[config.mk]
export PLATFORM = asap7
export DESIGN_NAME = if_fetch_unit_flat
export DESIGN_NICKNAME = d
export VERILOG_FILES = /design/src/rtl/if_fetch_unit_if.sv /design/src/rtl/if_fetch_unit.sv /design/src/flat_wrapper.sv
export SDC_FILE = /design/constraint.sdc
export NUM_CORES = 1
export LEC_CHECK = 0
export BUFFER_PORTS_ARGS = -buffer_cell BUFx2_ASAP7_75t_R
export CAP_MARGIN = 20
export CORE_ASPECT_RATIO = 1.2
export CORE_MARGIN = 1
export CORE_UTILIZATION = 48
export CORNER = BC
export CTS_BUF_LIST = BUFx4_ASAP7_75t_R
export DETAILED_ROUTE_END_ITERATION = 7
export PLACE_DENSITY = 0.7
export SLEW_MARGIN = 10
export SYNTH_ARGS = -nofsm -noshare
export SYNTH_HDL_FRONTEND = slang
export SYNTH_SLANG_ARGS = --single-unit
[constraint.sdc]
# times in ps, capacitances in fF
create_clock -name clk -period 460 [get_ports clk]
set_input_delay 92 -clock clk [delete_from_list [all_inputs] [get_ports clk]]
set_output_delay 92 -clock clk [all_outputs]
set_load 2 [all_outputs]
[src/rtl/if_fetch_unit_if.sv]
// Instruction-memory request/response bus between the fetch unit (master) and imem (slave).
interface if_fetch_unit_if;
    logic        imem_req_valid;
    logic        imem_req_ready;
    logic [31:0] imem_req_addr;
    logic        imem_rsp_valid;
    logic [31:0] imem_rsp_data;

    modport master (
        output imem_req_valid,
        output imem_req_addr,
        input  imem_req_ready,
        input  imem_rsp_valid,
        input  imem_rsp_data
    );

    modport slave (
        input  imem_req_valid,
        input  imem_req_addr,
        output imem_req_ready,
        output imem_rsp_valid,
        output imem_rsp_data
    );
endinterface

[src/rtl/if_fetch_unit.sv]
// Instruction fetch stage: credit-limited in-order word fetch, response queue to decode, redirect flush.
// Optional misaligned-redirect trap enabled by defining IF_MISALIGN_TRAP_EN.
module if_fetch_unit #(
    parameter logic [31:0] RESET_PC = 32'h0000_0000,
    parameter int unsigned DEPTH    = 2
) (
    input  logic               clk,
    input  logic               rst_n,
    if_fetch_unit_if.master    imem,
    input  logic               redirect_valid,
    input  logic [31:0]        redirect_pc,
    input  logic               stall_d,
    output logic               instr_valid_d,
    output logic [31:0]        instr_d,
    output logic [31:0]        pc_d,
    output logic               fetch_misalign
);
    localparam int unsigned PTR_W = (DEPTH > 1) ? $clog2(DEPTH) : 1;
    localparam int unsigned CNT_W = $clog2(DEPTH + 1);
    localparam logic [CNT_W:0] DEPTH_C = (CNT_W + 1)'(DEPTH);
    localparam logic [31:0] NOP = 32'h0000_0013;

    logic [31:0]      fetch_pc_q, fetch_pc_d;
    logic [31:0]      rsp_pc_q, rsp_pc_d;
    logic [CNT_W-1:0] outstanding_q, outstanding_d;
    logic [CNT_W-1:0] drop_q, drop_d;
    logic [CNT_W-1:0] count_q, count_d;
    logic [PTR_W-1:0] head_q, head_d;
    logic [PTR_W-1:0] tail_q, tail_d;
    logic [31:0]      qdata_q [DEPTH];
    logic [31:0]      qdata_d [DEPTH];
    logic [31:0]      qpc_q [DEPTH];
    logic [31:0]      qpc_d [DEPTH];
    logic             halted_q, halted_d;
    logic             misalign_q, misalign_d;

    logic [CNT_W:0]   credit_used;
    logic             issue_ok;
    logic             fire;
    logic             rsp_ok;
    logic             push;
    logic             pop;
    logic [31:0]      target;
    logic             misaligned;

`ifdef IF_MISALIGN_TRAP_EN
    assign target     = redirect_pc;
    assign misaligned = |redirect_pc[1:0];
`else
    assign target     = redirect_pc & 32'hFFFF_FFFC;
    assign misaligned = 1'b0;
`endif

    // Queue entries plus in-flight fetches may never exceed DEPTH, so a kept response always has a slot.
    assign credit_used         = {1'b0, count_q} + {1'b0, outstanding_q};
    assign issue_ok            = (credit_used < DEPTH_C) && !halted_q;
    assign imem.imem_req_valid = rst_n && issue_ok && !redirect_valid;
    assign imem.imem_req_addr  = fetch_pc_q;

    assign fire   = imem.imem_req_valid && imem.imem_req_ready;
    assign rsp_ok = imem.imem_rsp_valid && (outstanding_q != '0);
    assign push   = rsp_ok && (drop_q == '0) && !redirect_valid;
    assign pop    = (count_q != '0) && !stall_d;

    assign instr_valid_d  = (count_q != '0);
    assign instr_d        = instr_valid_d ? qdata_q[head_q] : NOP;
    assign pc_d           = instr_valid_d ? qpc_q[head_q] : 32'h0;
    assign fetch_misalign = misalign_q;

    always_comb begin
        fetch_pc_d    = fetch_pc_q;
        rsp_pc_d      = rsp_pc_q;
        outstanding_d = outstanding_q;
        drop_d        = drop_q;
        count_d       = count_q;
        head_d        = head_q;
        tail_d        = tail_q;
        qdata_d       = qdata_q;
        qpc_d         = qpc_q;
        halted_d      = halted_q;
        misalign_d    = misalign_q;

        if (fire && !rsp_ok) begin
            outstanding_d = outstanding_q + CNT_W'(1);
        end else if (!fire && rsp_ok) begin
            outstanding_d = outstanding_q - CNT_W'(1);
        end

        if (fire) begin
            fetch_pc_d = fetch_pc_q + 32'd4;
        end

        if (rsp_ok && (drop_q != '0)) begin
            drop_d = drop_q - CNT_W'(1);
        end

        if (push) begin
            qdata_d[tail_q] = imem.imem_rsp_data;
            qpc_d[tail_q]   = rsp_pc_q;
            tail_d          = tail_q + PTR_W'(1);
            rsp_pc_d        = rsp_pc_q + 32'd4;
        end

        if (pop) begin
            head_d = head_q + PTR_W'(1);
        end

        if (push && !pop) begin
            count_d = count_q + CNT_W'(1);
        end else if (!push && pop) begin
            count_d = count_q - CNT_W'(1);
        end

        // Redirect wins: everything still in flight after this cycle's accounting becomes stale.
        if (redirect_valid) begin
            fetch_pc_d = target;
            rsp_pc_d   = target;
            count_d    = '0;
            head_d     = '0;
            tail_d     = '0;
            drop_d     = outstanding_d;
            halted_d   = misaligned;
            misalign_d = misaligned;
        end
    end

    always_ff @(posedge clk or negedge rst_n) begin
        if (!rst_n) begin
            fetch_pc_q    <= RESET_PC;
            rsp_pc_q      <= RESET_PC;
            outstanding_q <= '0;
            drop_q        <= '0;
            count_q       <= '0;
            head_q        <= '0;
            tail_q        <= '0;
            qdata_q       <= '{default: '0};
            qpc_q         <= '{default: '0};
            halted_q      <= 1'b0;
            misalign_q    <= 1'b0;
        end else begin
            fetch_pc_q    <= fetch_pc_d;
            rsp_pc_q      <= rsp_pc_d;
            outstanding_q <= outstanding_d;
            drop_q        <= drop_d;
            count_q       <= count_d;
            head_q        <= head_d;
            tail_q        <= tail_d;
            qdata_q       <= qdata_d;
            qpc_q         <= qpc_d;
            halted_q      <= halted_d;
            misalign_q    <= misalign_d;
        end
    end
endmodule

[src/flat_wrapper.sv]
// flat-port wrapper written by rule: the top's interface ports become plain ports
module if_fetch_unit_flat 
#(
    parameter logic [31:0] RESET_PC = 32'h0000_0000,
    parameter int unsigned DEPTH    = 2
)
  (clk, rst_n, redirect_valid, redirect_pc, stall_d, instr_valid_d, instr_d, pc_d, fetch_misalign, imem_imem_req_valid, imem_imem_req_addr, imem_imem_req_ready, imem_imem_rsp_valid, imem_imem_rsp_data);
  if_fetch_unit_if imem_i ();
  input  logic clk;
  input  logic rst_n;
  input  logic redirect_valid;
  input  logic [31:0] redirect_pc;
  input  logic stall_d;
  output logic instr_valid_d;
  output logic [31:0] instr_d;
  output logic [31:0] pc_d;
  output logic fetch_misalign;
  output wire logic [$bits(imem_i.imem_req_valid)-1:0] imem_imem_req_valid;
  output wire logic [$bits(imem_i.imem_req_addr)-1:0] imem_imem_req_addr;
  input wire logic [$bits(imem_i.imem_req_ready)-1:0] imem_imem_req_ready;
  input wire logic [$bits(imem_i.imem_rsp_valid)-1:0] imem_imem_rsp_valid;
  input wire logic [$bits(imem_i.imem_rsp_data)-1:0] imem_imem_rsp_data;
  assign imem_imem_req_valid = imem_i.imem_req_valid;
  assign imem_imem_req_addr = imem_i.imem_req_addr;
  assign imem_i.imem_req_ready = imem_imem_req_ready;
  assign imem_i.imem_rsp_valid = imem_imem_rsp_valid;
  assign imem_i.imem_rsp_data = imem_imem_rsp_data;
  if_fetch_unit #(.RESET_PC(RESET_PC), .DEPTH(DEPTH)) u_core (.clk(clk), .rst_n(rst_n), .imem(imem_i), .redirect_valid(redirect_valid), .redirect_pc(redirect_pc), .stall_d(stall_d), .instr_valid_d(instr_valid_d), .instr_d(instr_d), .pc_d(pc_d), .fetch_misalign(fetch_misalign));
endmodule
# Yosys cells after proc, flatten, opt, wreduce, memory -nomap -nowiden
# Cells that the tools add are included.
# totals
register_bits	200
latch_bits	0
ramBits	0
rom_bits	0
in_bits	70
output_inout_bits	99
elab_cells	82
mem_count	0
# op_classes
n_addsub	10
mul	0
div_mod_pow	0
order_cmp	4
n_eq_ne	0
shifts	0
mux	27
bitwise_logic	2
n_reduce_logical	28
# ops
operator	n
$mux 32	13
$bwmux 64	2
$add 32x3->32 const B	2
$demux 32 s1	1
$mux 2	7
$reduce_bool 2->1	7
$logic_and 1x1->1	13
$logic_not 1->1	6
$sub 2x1->2 const B	3
$add 2x1->2 const B	2
$ge 2x2->1 const B	2
$mux 1	4
$not 1->2	2
$add 2x2->3	1
$lt 3x2->1 const B	1
$reduce_bool 3->1	1
$add 1x1->1 const B	2
$logic_not 2->1	1
$lt 2x1->1 const B	1

# Depth between registers and ports, before layout
# Gate-level depths: netlist of the first run.
# depth
word_depth	10
mapped_depth	8
depth_no_buf	5

# Worst setup path before layout of the first run
# Ideal clock, no wire load.
# synth_timing
path_type	input port to output port
start	input redirect_valid
end	output imem_imem_req_valid
arrival_time_ps	148.8
t_required_ps	368.0
path_slack_ps	219.2
cell_stages	3
path_buffers	1
path_cell_list	INVx1 > BUFx2 > AND4x1
# synth_via
elab_chain_len	2
# synth_lines
item	line	source
start: declaration	flat_wrapper.sv:11	input logic redirect_valid;
$logic_not 1->1	if_fetch_unit.sv:57	assign imem.imem_req_valid = rst_n && issue_ok && !redirect_valid;
$logic_and 1x1->1	if_fetch_unit.sv:57	
end: declaration	flat_wrapper.sv:18	output wire logic [$bits(imem_i.imem_req_valid)-1:0] imem_imem_req_valid;
# Every way passes these cells.

# Final worst setup path of the first run
# layout_timing
start	register u_core.count_q[0]
end	output instr_d[5]
# layout_via
elab_chain_len	2
# layout_lines
item	line	source
start: declaration	if_fetch_unit.sv:27	logic [CNT_W-1:0] count_q, count_d;
start signal: assignment	if_fetch_unit.sv:145	count_q <= count_d;
$reduce_bool 2->1	if_fetch_unit.sv:65	assign instr_valid_d = (count_q != '0);
$mux 32	if_fetch_unit.sv:66	assign instr_d = instr_valid_d ? qdata_q[head_q] : NOP;
end: declaration	flat_wrapper.sv:15	output logic [31:0] instr_d;
# Every way passes these cells.

==> results.txt, run 1 <==
----------------------------------------------------
[Yosys]
  Yosys warning total ... 1
  Cell taking the most area after synthesis ... DFFASRHQNx1
  Commonest cells post-synth ... 192 x DFFASRHQNx1, 134 x INVx1, 130 x AO21x1, 104 x NAND2x1, 73 x BUFx2
  Area share of the largest cell type after synthesis ... 0.4744
  Sequential share of the synthesized area ... 0.4744
  Most used standard cell by instance count after synthesis ... DFFASRHQNx1
  Synth Flop Type ... DFFASRHQNx1
  Syn Area/Cell ... 0.1391 um^2
  Netlist area before placement ... 153.4 um^2
  Number of instances in the synthesized netlist ... 1103
  Top cells by area in the synthesized netlist ... DFFASRHQNx1 47%, AO21x1 7.4%, NAND2x1 5.9%
  Async SR Flop Fraction ... 1.000
  Number of distinct standard cells referenced by the synthesized netlist ... 37
  Register bit count reported by yosys ... 192

[Floorplanning]
  Core Box Area ... 316.0 um^2
  Die outline area ... 395.4 um^2
  Height of the chip ... 21.58 um
  Initial Utilization ... 0.4855
  # IOs ... 169
  Count of standard-cell rows ... 72
  Width of the die ... 18.32 um

[Global routing]
  Number of global-route vias before repair ... 10300
  Overflow left after global routing ... 0
  Global Route Usage Sum ... 0.1032
  Pin count of the biggest net entering global routing ... 122
  Wire length of the first global-routing pass ... 5.314 mm

[Timing]
  Count of final setup violators ... 0
  Number of pins with negative max-slew slack in the final report ... 0
  Clock skew after layout ... 4.746 ps
  Maximum clock rate ... 2850 MHz
  Setup slack after layout ... 109.1 ps
  Number of hold violations in the final report ... 0
  Worst-case hold slack ... 37.94 ps
  Setup total negative slack ... 0 ps
  Final worst path period share ... 0.7628
  Setup repair after global routing missed its margin ... no
  Final worst path period need ... 350.9 ps
  Actual slew at the worst max-slew pin ... 234.9 ps
  Slew margin rel. ... 0.2660

[Setup path]
  Start-to-end type of the worst setup path ... reg -> out
  Reg-to-reg setup timing slack ... 112 ps
  Data arrival time of the critical path ... 259 ps
  Delay of the slowest critical-path stage ... 63 ps
  Endpoint of the most critical register-to-register path ... u_core.qdata_q[5]$_DFFE_PN0P_
  Worst setup EP type ... output port
  FF-to-FF path depth ... 4
  Crit-path max FO ... 63
  Data required time at the worst endpoint ... 368 ps
  CP Cell Sequence ... NAND2x1 -> BUFx3 -> OA211x2 -> BUFx2
  Kind of start point of the critical path ... flip-flop
  Worst reg2reg path startpoint ... u_core.tail_q$_DFFE_PN0P_
  Critical-path top delay cell ... DFFASRHQNx1

[Drt]
  Total via count in the routed design ... 11510
  Router iterations before antenna repair ... 4
  Routed length on M2 ... 1.269 mm
  Ratio of routed vias to standard cells ... 7.362
  M4 Routed Length ... 396 um
  DRC violation count after routing ... 0
  Detailed-route wire length per cell ... 2.177 um
  Detail Route M3 WL ... 1.670 mm
  Routed wire length ... 3.403 mm
  DRT antenna net count ... 0
  Violation count after the first detailed-route iteration ... 316

[Min path]
  Min-Delay Path Class ... in -> async

[Clock network]
  TritonCTS clock tree ... done
  Clock tree root driver cell ... BUFx4
  Clock edge transition at the registers on the reported setup and hold paths ... 24 ps
  Buffers inserted during post-CTS setup optimization ... 0
  Clock network latency to the later pin of the worst-skew pair ... 58 ps
  Resized Gates After CTS ... 0
  Hold buffer count at CTS ... 0
  Cts bufs inserted ... 17
  Number of H-tree levels ... 4
  Buffer depth of the longest clock path ... 2
  Sinks on Clock Net ... 192

[Power and ir drop]
  Power Dens Cells ... 13590 mW/mm^2
  Maximum ir drop on the vdd rail ... 0.005443 V
  P_leak ... 83.50 nW

[Placement]
  Placement-stage worst setup slack ... 114.9 ps
  Half-perimeter wire length of the detailed placement result ... 2.328 mm
  Number of port buffers ... 161
  Final weighted congestion in routability-driven placement ... 0.5523
  Total cell area at the placement stage ... 173.1 um^2

[Cells and area]
  Area growth from synthesis to layout ... 14.77%
  Ant diodes ... 0
  Non-Filler Cell Area, Final ... 176.1 um^2
  Util after Layout ... 0.5572
  Final-layout fill cell count ... 1745
  Proportion of layout cells with a drive suffix above 1 ... 0.2798
  Nets ... 1476

[Outcome]
  Status ... complete, no violations

[Run]
  Max-capacitance violation count ... 0

----------------------------------------------------
[per-stage QoR]
stage,instances,power [W]
after floorplan,1298,0.001901
after global placement,1531,0.002061
after detailed placement,1531,0.002072
after CTS,1563,0.002400
after global routing,1563,0.002481
final,1563,0.002393
[report_power, final]
group          internal (W)  switching [W]  total [W]
clock network      0.000121       0.000216   0.000337
registers          0.000900       0.000166    0.00107
logic              0.000499       0.000491   0.000990
total               0.00152       0.000873    0.00239
[flip-flops by register name (all words and copies together), names as in the netlist]
register / count
u_core.rsp_pc_q: 30
u_core.outstanding_q: 2
u_core.drop_q: 2
u_core.tail_q: 1
u_core.qpc_q: 60
u_core.head_q: 1
u_core.qdata_q: 64
u_core.count_q: 2
u_core.imem.imem_req_addr: 30
[kinds of logic after synthesis]
family | count (synthesis) | share of synthesized area
AND/OR/NAND/NOR | 351 | 0.2113
buffers and inverters | 222 | 0.08202
other | 2 | 0.0005702
AO/OA/AOI/OAI | 330 | 0.2254
XOR/XNOR | 6 | 0.006273
flip-flops | 192 | 0.4744
[worst max path at each step]
stage,from,to,slack [ps],cells after the start
2_1_floorplan,redirect_valid,imem_imem_req_valid,219,3
3_3_place_gp,u_core.tail_q$_DFFE_PN0P_,u_core.qdata_q[7]$_DFFE_PN0P_,119,4
3_5_place_dp,u_core.tail_q$_DFFE_PN0P_,u_core.qdata_q[9]$_DFFE_PN0P_,115,4
4_1_cts,u_core.count_q[0]$_DFFE_PN0P_,pc_d[29],111,4
5_1_grt,u_core.tail_q$_DFFE_PN0P_,u_core.qdata_q[2]$_DFFE_PN0P_,98,4
6_report,u_core.count_q[0]$_DFFE_PN0P_,instr_d[5],109,4
[worst max-delay path: cells and delay by family, from the launching register on]
| family | cells | cell delay (ps) |
|---|---|---|
| AND/OR/NAND/NOR | 1 | 10 |
| buffers and inverters | 2 | 56 |
| AO/OA/AOI/OAI | 1 | 53 |
| flip-flops | 1 | 63 |
[placed cells by master, fill, tap and decap left out, drive strengths merged]
cell	count
AND2	25
AND3	39
AND4	11
AND5	8
AO21	130
AO22	6
AO221	14
AO222	3
AO32	26
AOI21	5
AOI211	2
AOI22	1
BUF	198
DFFASRHQN	192
INV	145
NAND2	104
NOR2	52
NOR3	8
OA21	68
OA211	65
OA22	1
OAI21	8
OAI22	1
OR2	12
OR3	61
OR4	20
OR5	11
TIEHI	192
TIELO	5
XNOR2	5
XOR2	1
[final cells by class]
cell class | instances | area (um^2) | area share
tie | 197 | 8.617 | 0.04894
clock buffer | 21 | 2.143 | 0.01217
sequential | 192 | 72.78 | 0.4134
timing repair buffer | 177 | 13.46 | 0.07643
clock inverter | 11 | 0.8165 | 0.004637
tap | 144 | 4.199 | 0.02385
inverter | 134 | 5.861 | 0.03329
multi-input combinational | 687 | 68.19 | 0.3873
[layer usage]
metal,vias to the layer above,GRT usage,share of wire
M2,6396,0.2491,0.37
M6,0,0,0
M1,4227,-,-
M4,86,0.02973,0.12
M5,0,0.01944,0.020
M3,798,0.2075,0.49
M7,-,0,0
(Power assumes the default switching activity.)
==> run 2, diff against run 1 <==
Settings changed: PLACE_DENSITY 0.7 to 0.73.
Clock period 460 ps to 311 ps, I/O delays scaled along.
==> results.txt, run 2 (same netlist as run 1, synthesis figures left out) <==
----------------------------------------------------
[Setup path]
  Worst setup EP type ... output port
  Critical-path top delay cell ... DFFASRHQNx1
  Data required time at the worst endpoint ... 249 ps (-119 ps)
  Delay of the slowest critical-path stage ... 55 ps (-8 ps)
  Kind of start point of the critical path ... flip-flop
  Data arrival time of the critical path ... 229 ps (-30 ps)
  Start-to-end type of the worst setup path ... reg -> out
  CP Cell Sequence ... NAND2x1 -> BUFx6f -> OA211x2 -> BUFx2
  Reg-to-reg setup timing slack ... 52 ps (-60 ps)
  Crit-path max FO ... 63 (unchanged)

[Global routing]
  Overflow left after global routing ... 0 (unchanged)
  Global Route Usage Sum ... 0.1026 (-0.0005879)
  M3 usage in global routing ... 0.2061 (-0.001364)
  Number of global-route vias before repair ... 10260 (-0.37%)
  Global-route track usage on M4 ... 0.03119 (+0.001462)
  Wire length of the first global-routing pass ... 5.298 mm (-0.30%)
  Global routing usage on M2 ... 0.2486 (-0.0004882)
  Grt peak-use layer ... M2
  Pin count of the biggest net entering global routing ... 106 (-13%)

[Run]
  Max-capacitance violation count ... 0 (unchanged)

[Timing]
  Setup total negative slack ... 0 ps (unchanged)
  Slew margin rel. ... 0.3211 (+0.05508)
  Final worst path period share ... 0.9347
  Actual slew at the worst max-slew pin ... 217.3 ps (-17.62 ps)
  Number of hold violations in the final report ... 0 (unchanged)
  Final worst path period need ... 290.7 ps
  Count of final setup violators ... 0 (unchanged)
  Number of pins with negative max-slew slack in the final report ... 0 (unchanged)
  Clock skew after layout ... 5.693 ps (+0.9479 ps)
  Worst-case hold slack ... 6.891 ps (-31.05 ps)
  Maximum clock rate ... 3440 MHz
  Setup repair after global routing missed its margin ... no

[Clock network]
  Number of H-tree levels ... 4 (unchanged)
  Clock network latency to the later pin of the worst-skew pair ... 60 ps (+2 ps)
  Cts bufs inserted ... 17 (unchanged)
  TritonCTS clock tree ... done
  Buffer depth of the longest clock path ... 2 (unchanged)
  Clock edge transition at the registers on the reported setup and hold paths ... 24 ps (about the same)
  Sinks on Clock Net ... 192 (unchanged)
  Clock tree root driver cell ... BUFx4
  Hold buffer count at CTS ... 0 (unchanged)

[Min path]
  Min-Delay Path Class ... in -> async

[Power and ir drop]
  Power Dens Cells ... 19990 mW/mm^2 (+47%)
  Power share of the clock group ... 0.134 (-0.007)
  Power consumption ... 0.003542 W (+48%)
  Maximum ir drop on the vdd rail ... 0.007374 V (+35%)
  Share of total power in sequential cells ... 0.447 (+0.002)
  Part of the power in combinational logic ... 0.419 (+0.005)
  Internal cell power ... 0.002244 W (+48%)
  Total net switching power ... 0.001297 W (+49%)
  P_leak ... 85.18 nW (+2.0%)
  Switching Fraction ... 0.3663 (+0.001358)

[Floorplanning]
  Height of the chip ... 21.58 um (unchanged)
  Count of standard-cell rows ... 72 (unchanged)
  Core Box Area ... 316.0 um^2 (unchanged)
  Width of the die ... 18.32 um (unchanged)
  Die outline area ... 395.4 um^2 (unchanged)
  # IOs ... 169 (unchanged)
  Initial Utilization ... 0.4855 (unchanged)

[Drt]
  Routed wire length ... 3.365 mm (-1.1%)
  Router iterations before antenna repair ... 4 (unchanged)
  Detailed-route wire length per cell ... 2.138 um (-1.8%)
  Ratio of routed vias to standard cells ... 7.355 (-0.10%)
  Total via count in the routed design ... 11580 (+0.60%)
  Violation count after the first detailed-route iteration ... 420 (+33%)
  DRC violation count after routing ... 0 (unchanged)
  DRT antenna net count ... 0 (unchanged)

[Cells and area]
  Nets ... 1489 (+0.88%)
  Final standard cell count with taps included and fillers excluded ... 1574 (+0.70%)
  Ant diodes ... 0 (unchanged)
  Leading cell types in the layout, fill and taps excluded ... 192 x DFFASRHQNx1, 192 x TIEHIx1, 160 x BUFx2
  Biggest regs ... u_core.qdata_q: 64 flops, u_core.qpc_q: 60 flops
  Area growth from synthesis to layout ... 15.47%
  Largest register by flop count ... u_core.qdata_q
  Proportion of layout cells with a drive suffix above 1 ... 0.2853 (+0.005540)
  Flip-flop count of the largest register, all copies and words added ... 64 (unchanged)

[Placement]
  Cell count after placement ... 1540 (+0.59%)
  Number of port buffers ... 161 (unchanged)
  Final weighted congestion in routability-driven placement ... 0.5590 (+1.2%)
  Half-perimeter wire length of the detailed placement result ... 2.364 mm (+1.5%)

[Outcome]
  Status ... complete, no violations

----------------------------------------------------
## run 2: layer usage
layer,wire [um],part of all wire
M2,1250,0.37
M3,1636,0.49
M4,415,0.12
M5,63,0.019
M6,0,0
M7,0,0
## run 2: path summary, 6_finish.rpt
path / startpoint / endpoint / cells past startpoint
max: u_core.count_q[1]$_DFFE_PN0P_ / instr_d[28] / 4
min: rst_n / u_core.imem.imem_req_addr[16]$_DFFE_PN0P_ / 1
max reg2reg: u_core.outstanding_q[0]$_DFF_PN0_ / u_core.rsp_pc_q[8]$_DFFE_PN0P_ / 6
min reg2reg: u_core.qpc_q[44]$_DFFE_PN0P_ / u_core.qpc_q[44]$_DFFE_PN0P_ / 1
max in group asynchronous: rst_n / u_core.drop_q[1]$_DFFE_PN0P_ / 3
min in group clk: redirect_pc[12] / u_core.rsp_pc_q[12]$_DFFE_PN0P_ / 2
## run 2: final cells by class
class	instances	area (um^2)
clock inverters	12	0.8894
fillers	1752	138.8
repair buffers	190	14.77
tie cells	197	8.617
clock buffers	18	1.837
well taps	144	4.199
multi-input cells	687	68.19
flip-flops and latches	192	72.78
inverters	134	5.861
## run 2: worst max-delay path: cells and delay by family (launching register included)
| kind | cells | cell delay (ps) |
|---|---|---|
| buffers and inverters | 2 | 39 |
| flip-flops | 1 | 55 |
| AO/OA/AOI/OAI | 1 | 45 |
| AND/OR/NAND/NOR | 1 | 11 |
## run 2: timing repair
item | CTS | global route
gates resized for setup | 0 | 0
setup endpoints to repair | 0 | 5
setup buffers | 0 | 4
## run 2: stage by stage
stage,area [um^2],setup WS [ps],utilization
detailed placement,174.1,35.27,0.5509
CTS,176.8,8.095,0.5595
floorplan,161.9,95.91,-
finish,177.1,20.30,0.5606
global route,177.1,9.690,0.5606
global placement,174.1,36.31,0.5509
## run 2: power by group through the flow
stage                     Clock, W  Combinational [W]  Sequential (W)
after detailed placement         0            0.00147         0.00161
after floorplan                  0            0.00124         0.00157
after global routing      0.000506            0.00156         0.00160
after CTS                 0.000483            0.00148         0.00159
final                     0.000476            0.00148         0.00158
after global placement           0            0.00146         0.00161
==> run 3, diff against run 2 <==
--- a/constraint.sdc
+++ b/constraint.sdc
@@ -4,2 +4,2 @@
 set_output_delay 62.2 -clock clk [all_outputs]
-set_load 2 [all_outputs]
+set_load 1 [all_outputs]
==> results.txt, run 3 (same netlist as run 1, synthesis figures left out) <==
----------------------------------------------------
[Power and ir drop]
  Power consumption ... 0.003539 W (about the same)
  Maximum ir drop on the vdd rail ... 0.008075 V (+9.5%)
  Power Dens Cells ... 19940 mW/mm^2 (-0.29%)
  P_leak ... 85.24 nW (about the same)

[Setup path]
  Worst setup EP type ... output port
  Data arrival time of the critical path ... 224 ps (-4 ps)
  Data required time at the worst endpoint ... 249 ps (about the same)
  CP Cell Sequence ... BUFx6f -> AND2x2 -> AO21x1 -> NAND2x1 -> BUFx2
  Worst reg2reg path startpoint ... u_core.outstanding_q[0]$_DFF_PN0_
  Crit-path max FO ... 33 (-48%)
  Critical-path top delay cell ... DFFASRHQNx1
  Reg-to-reg setup timing slack ... 46 ps (-5 ps)
  Delay of the slowest critical-path stage ... 64 ps (+9 ps)
  FF-to-FF path depth ... 6 (unchanged)
  Start-to-end type of the worst setup path ... reg -> out
  Launching instance or port of the critical path ... u_core.head_q$_DFFE_PN0P_
  Endpoint of the most critical register-to-register path ... u_core.qpc_q[60]$_DFFE_PN0P_
  Kind of start point of the critical path ... flip-flop

[Drt]
  Routed length on M2 ... 1.236 mm (-1.1%)
  Router iterations before antenna repair ... 4 (unchanged)
  Routed wire length ... 3.357 mm (-0.24%)
  Detail Route M3 WL ... 1.641 mm (+0.31%)
  DRT antenna net count ... 0 (unchanged)
  Total via count in the routed design ... 11550 (-0.20%)
  Violation count after the first detailed-route iteration ... 274 (-35%)
  Ratio of routed vias to standard cells ... 7.345 (-0.14%)
  M4 Routed Length ... 405 um (-2.4%)
  Detailed-route wire length per cell ... 2.134 um (-0.17%)
  DRC violation count after routing ... 0 (unchanged)

[Timing]
  Setup total negative slack ... 0 ps (unchanged)
  Setup slack after layout ... 24.36 ps (+4.063 ps)
  Maximum clock rate ... 3489 MHz (+1.4%)
  Number of pins with negative max-slew slack in the final report ... 0 (unchanged)
  Actual slew at the worst max-slew pin ... 245.9 ps (+28.61 ps)
  Final worst path period need ... 286.6 ps (-4.063 ps)
  Final worst path period share ... 0.9217 (-0.01306)
  Clock skew after layout ... 5.261 ps (-0.4327 ps)
  Number of hold violations in the final report ... 0 (unchanged)
  Count of final setup violators ... 0 (unchanged)
  Setup repair after global routing missed its margin ... no
  Slew margin rel. ... 0.2317 (-0.08939)

[Cells and area]
  Non-Filler Cell Area, Final ... 177.5 um^2 (+0.21%)
  Flip-flop count of the largest register, all copies and words added ... 64 (unchanged)
  Area growth from synthesis to layout ... 15.72%
  Leading cell types in the layout, fill and taps excluded ... 192 x DFFASRHQNx1, 192 x TIEHIx1, 160 x BUFx2
  Ant diodes ... 0 (unchanged)
  Biggest regs ... u_core.qdata_q: 64 flops, u_core.qpc_q: 60 flops
  Nets ... 1486 (-0.20%)
  Proportion of layout cells with a drive suffix above 1 ... 0.2848 (-0.0005001)
  Largest register by flop count ... u_core.qdata_q

[Placement]
  Total cell area at the placement stage ... 174.0 um^2 (about the same)
  Placement-stage worst setup slack ... 31.59 ps (-3.681 ps)
  Half-perimeter wire length of the detailed placement result ... 2.354 mm (-0.41%)
  Final weighted congestion in routability-driven placement ... 0.5608 (+0.32%)
  Number of port buffers ... 161 (unchanged)

[Global routing]
  Overflow left after global routing ... 0 (unchanged)
  Number of global-route vias before repair ... 10350 (+0.87%)
  Wire length of the first global-routing pass ... 5.274 mm (-0.45%)
  Pin count of the biggest net entering global routing ... 104 (-1.9%)
  Global Route Usage Sum ... 0.1015 (-0.001108)

[Floorplanning]
  Die outline area ... 395.4 um^2 (unchanged)
  # IOs ... 169 (unchanged)
  Core Box Area ... 316.0 um^2 (unchanged)
  Width of the die ... 18.32 um (unchanged)
  Count of standard-cell rows ... 72 (unchanged)
  Initial Utilization ... 0.4855 (unchanged)
  Height of the chip ... 21.58 um (unchanged)

[Run]
  Max-capacitance violation count ... 0 (unchanged)

[Clock network]
  Cts bufs inserted ... 17 (unchanged)
  Number of H-tree levels ... 4 (unchanged)
  Sinks on Clock Net ... 192 (unchanged)
  Buffer depth of the longest clock path ... 2 (unchanged)
  Clock tree root driver cell ... BUFx4
  Clock edge transition at the registers on the reported setup and hold paths ... 25 ps (about the same)
  TritonCTS clock tree ... done
  Clock network latency to the later pin of the worst-skew pair ... 59 ps (about the same)

[Min path]
  Min-Delay Path Class ... in -> async

[Outcome]
  Status ... complete, no violations

----------------------------------------------------
run 3: changes by cell type in the layout (fill, tap and decap cells not counted):
cell | before | now
BUFx4 | 19 | 18
BUFx6f | 8 | 9
CKINVDCx6p67 | 0 | 1
INVx4 | 3 | 6
BUFx3 | 21 | 17
INVx5 | 2 | 5
INVx2 | 6 | 2
run 3: how the worst max path moves through the flow:
stage	endpoint	slack (ps)	cells after the start
3_3_place_gp	u_core.imem.imem_req_addr[11]$_DFFE_PN0P_	33	7
3_5_place_dp	u_core.imem.imem_req_addr[11]$_DFFE_PN0P_	32	7
2_1_floorplan	u_core.rsp_pc_q[27]$_DFFE_PN0P_	96	6
6_report	instr_d[1]	24	5
4_1_cts	pc_d[13]	15	4
5_1_grt	instr_d[27]	12	4
run 3: per-layer routing:
metal	global-route usage	vias to the layer above	share of wire
M3	0.2049	850	0.49
M5	0.01944	0	0.022
M1	-	4247	-
M2	0.2440	6377	0.37
M4	0.02904	79	0.12
M6	0	0	0
M7	0	-	0
run 3: layout make-up:
type	instances	area [um^2]
Tap cell	144	4.199
Timing Repair Buffer	187	14.57
Clock inverter	15	1.575
Fill cell	1768	138.5
Sequential cell	192	72.78
Tie cell	197	8.617
Clock buffer	17	1.735
Inverter	134	5.861
Multi-Input combinational cell	687	68.19
run 3: report_power, final:
group	switching, W	internal [W]	total [W]
clock network	0.000352	0.000164	0.000516
logic	0.000693	0.000746	0.00144
registers	0.000246	0.00134	0.00158
run 3: worst max-delay path: cells and delay by family (launching register included):
kind | cells | cell delay (ps)
compound gates | 1 | 17
simple gates | 2 | 32
buf+inv | 2 | 46
flops | 1 | 64
run 3: per-stage QoR:
stage	instances	util	hold slack, ps
floorplan	1298	-	38.45
global placement	1539	0.5508	39.79
detailed placement	1539	0.5508	40.52
CTS	1571	0.5613	4.250
global route	1573	0.5618	2.540
finish	1573	0.5618	7.717
run 3: timing repair:
action	4_1_cts	5_1_grt
hold buffers	0	0
resized for setup	0	0
setup buffers	0	2
setup endpoints to repair	0	19
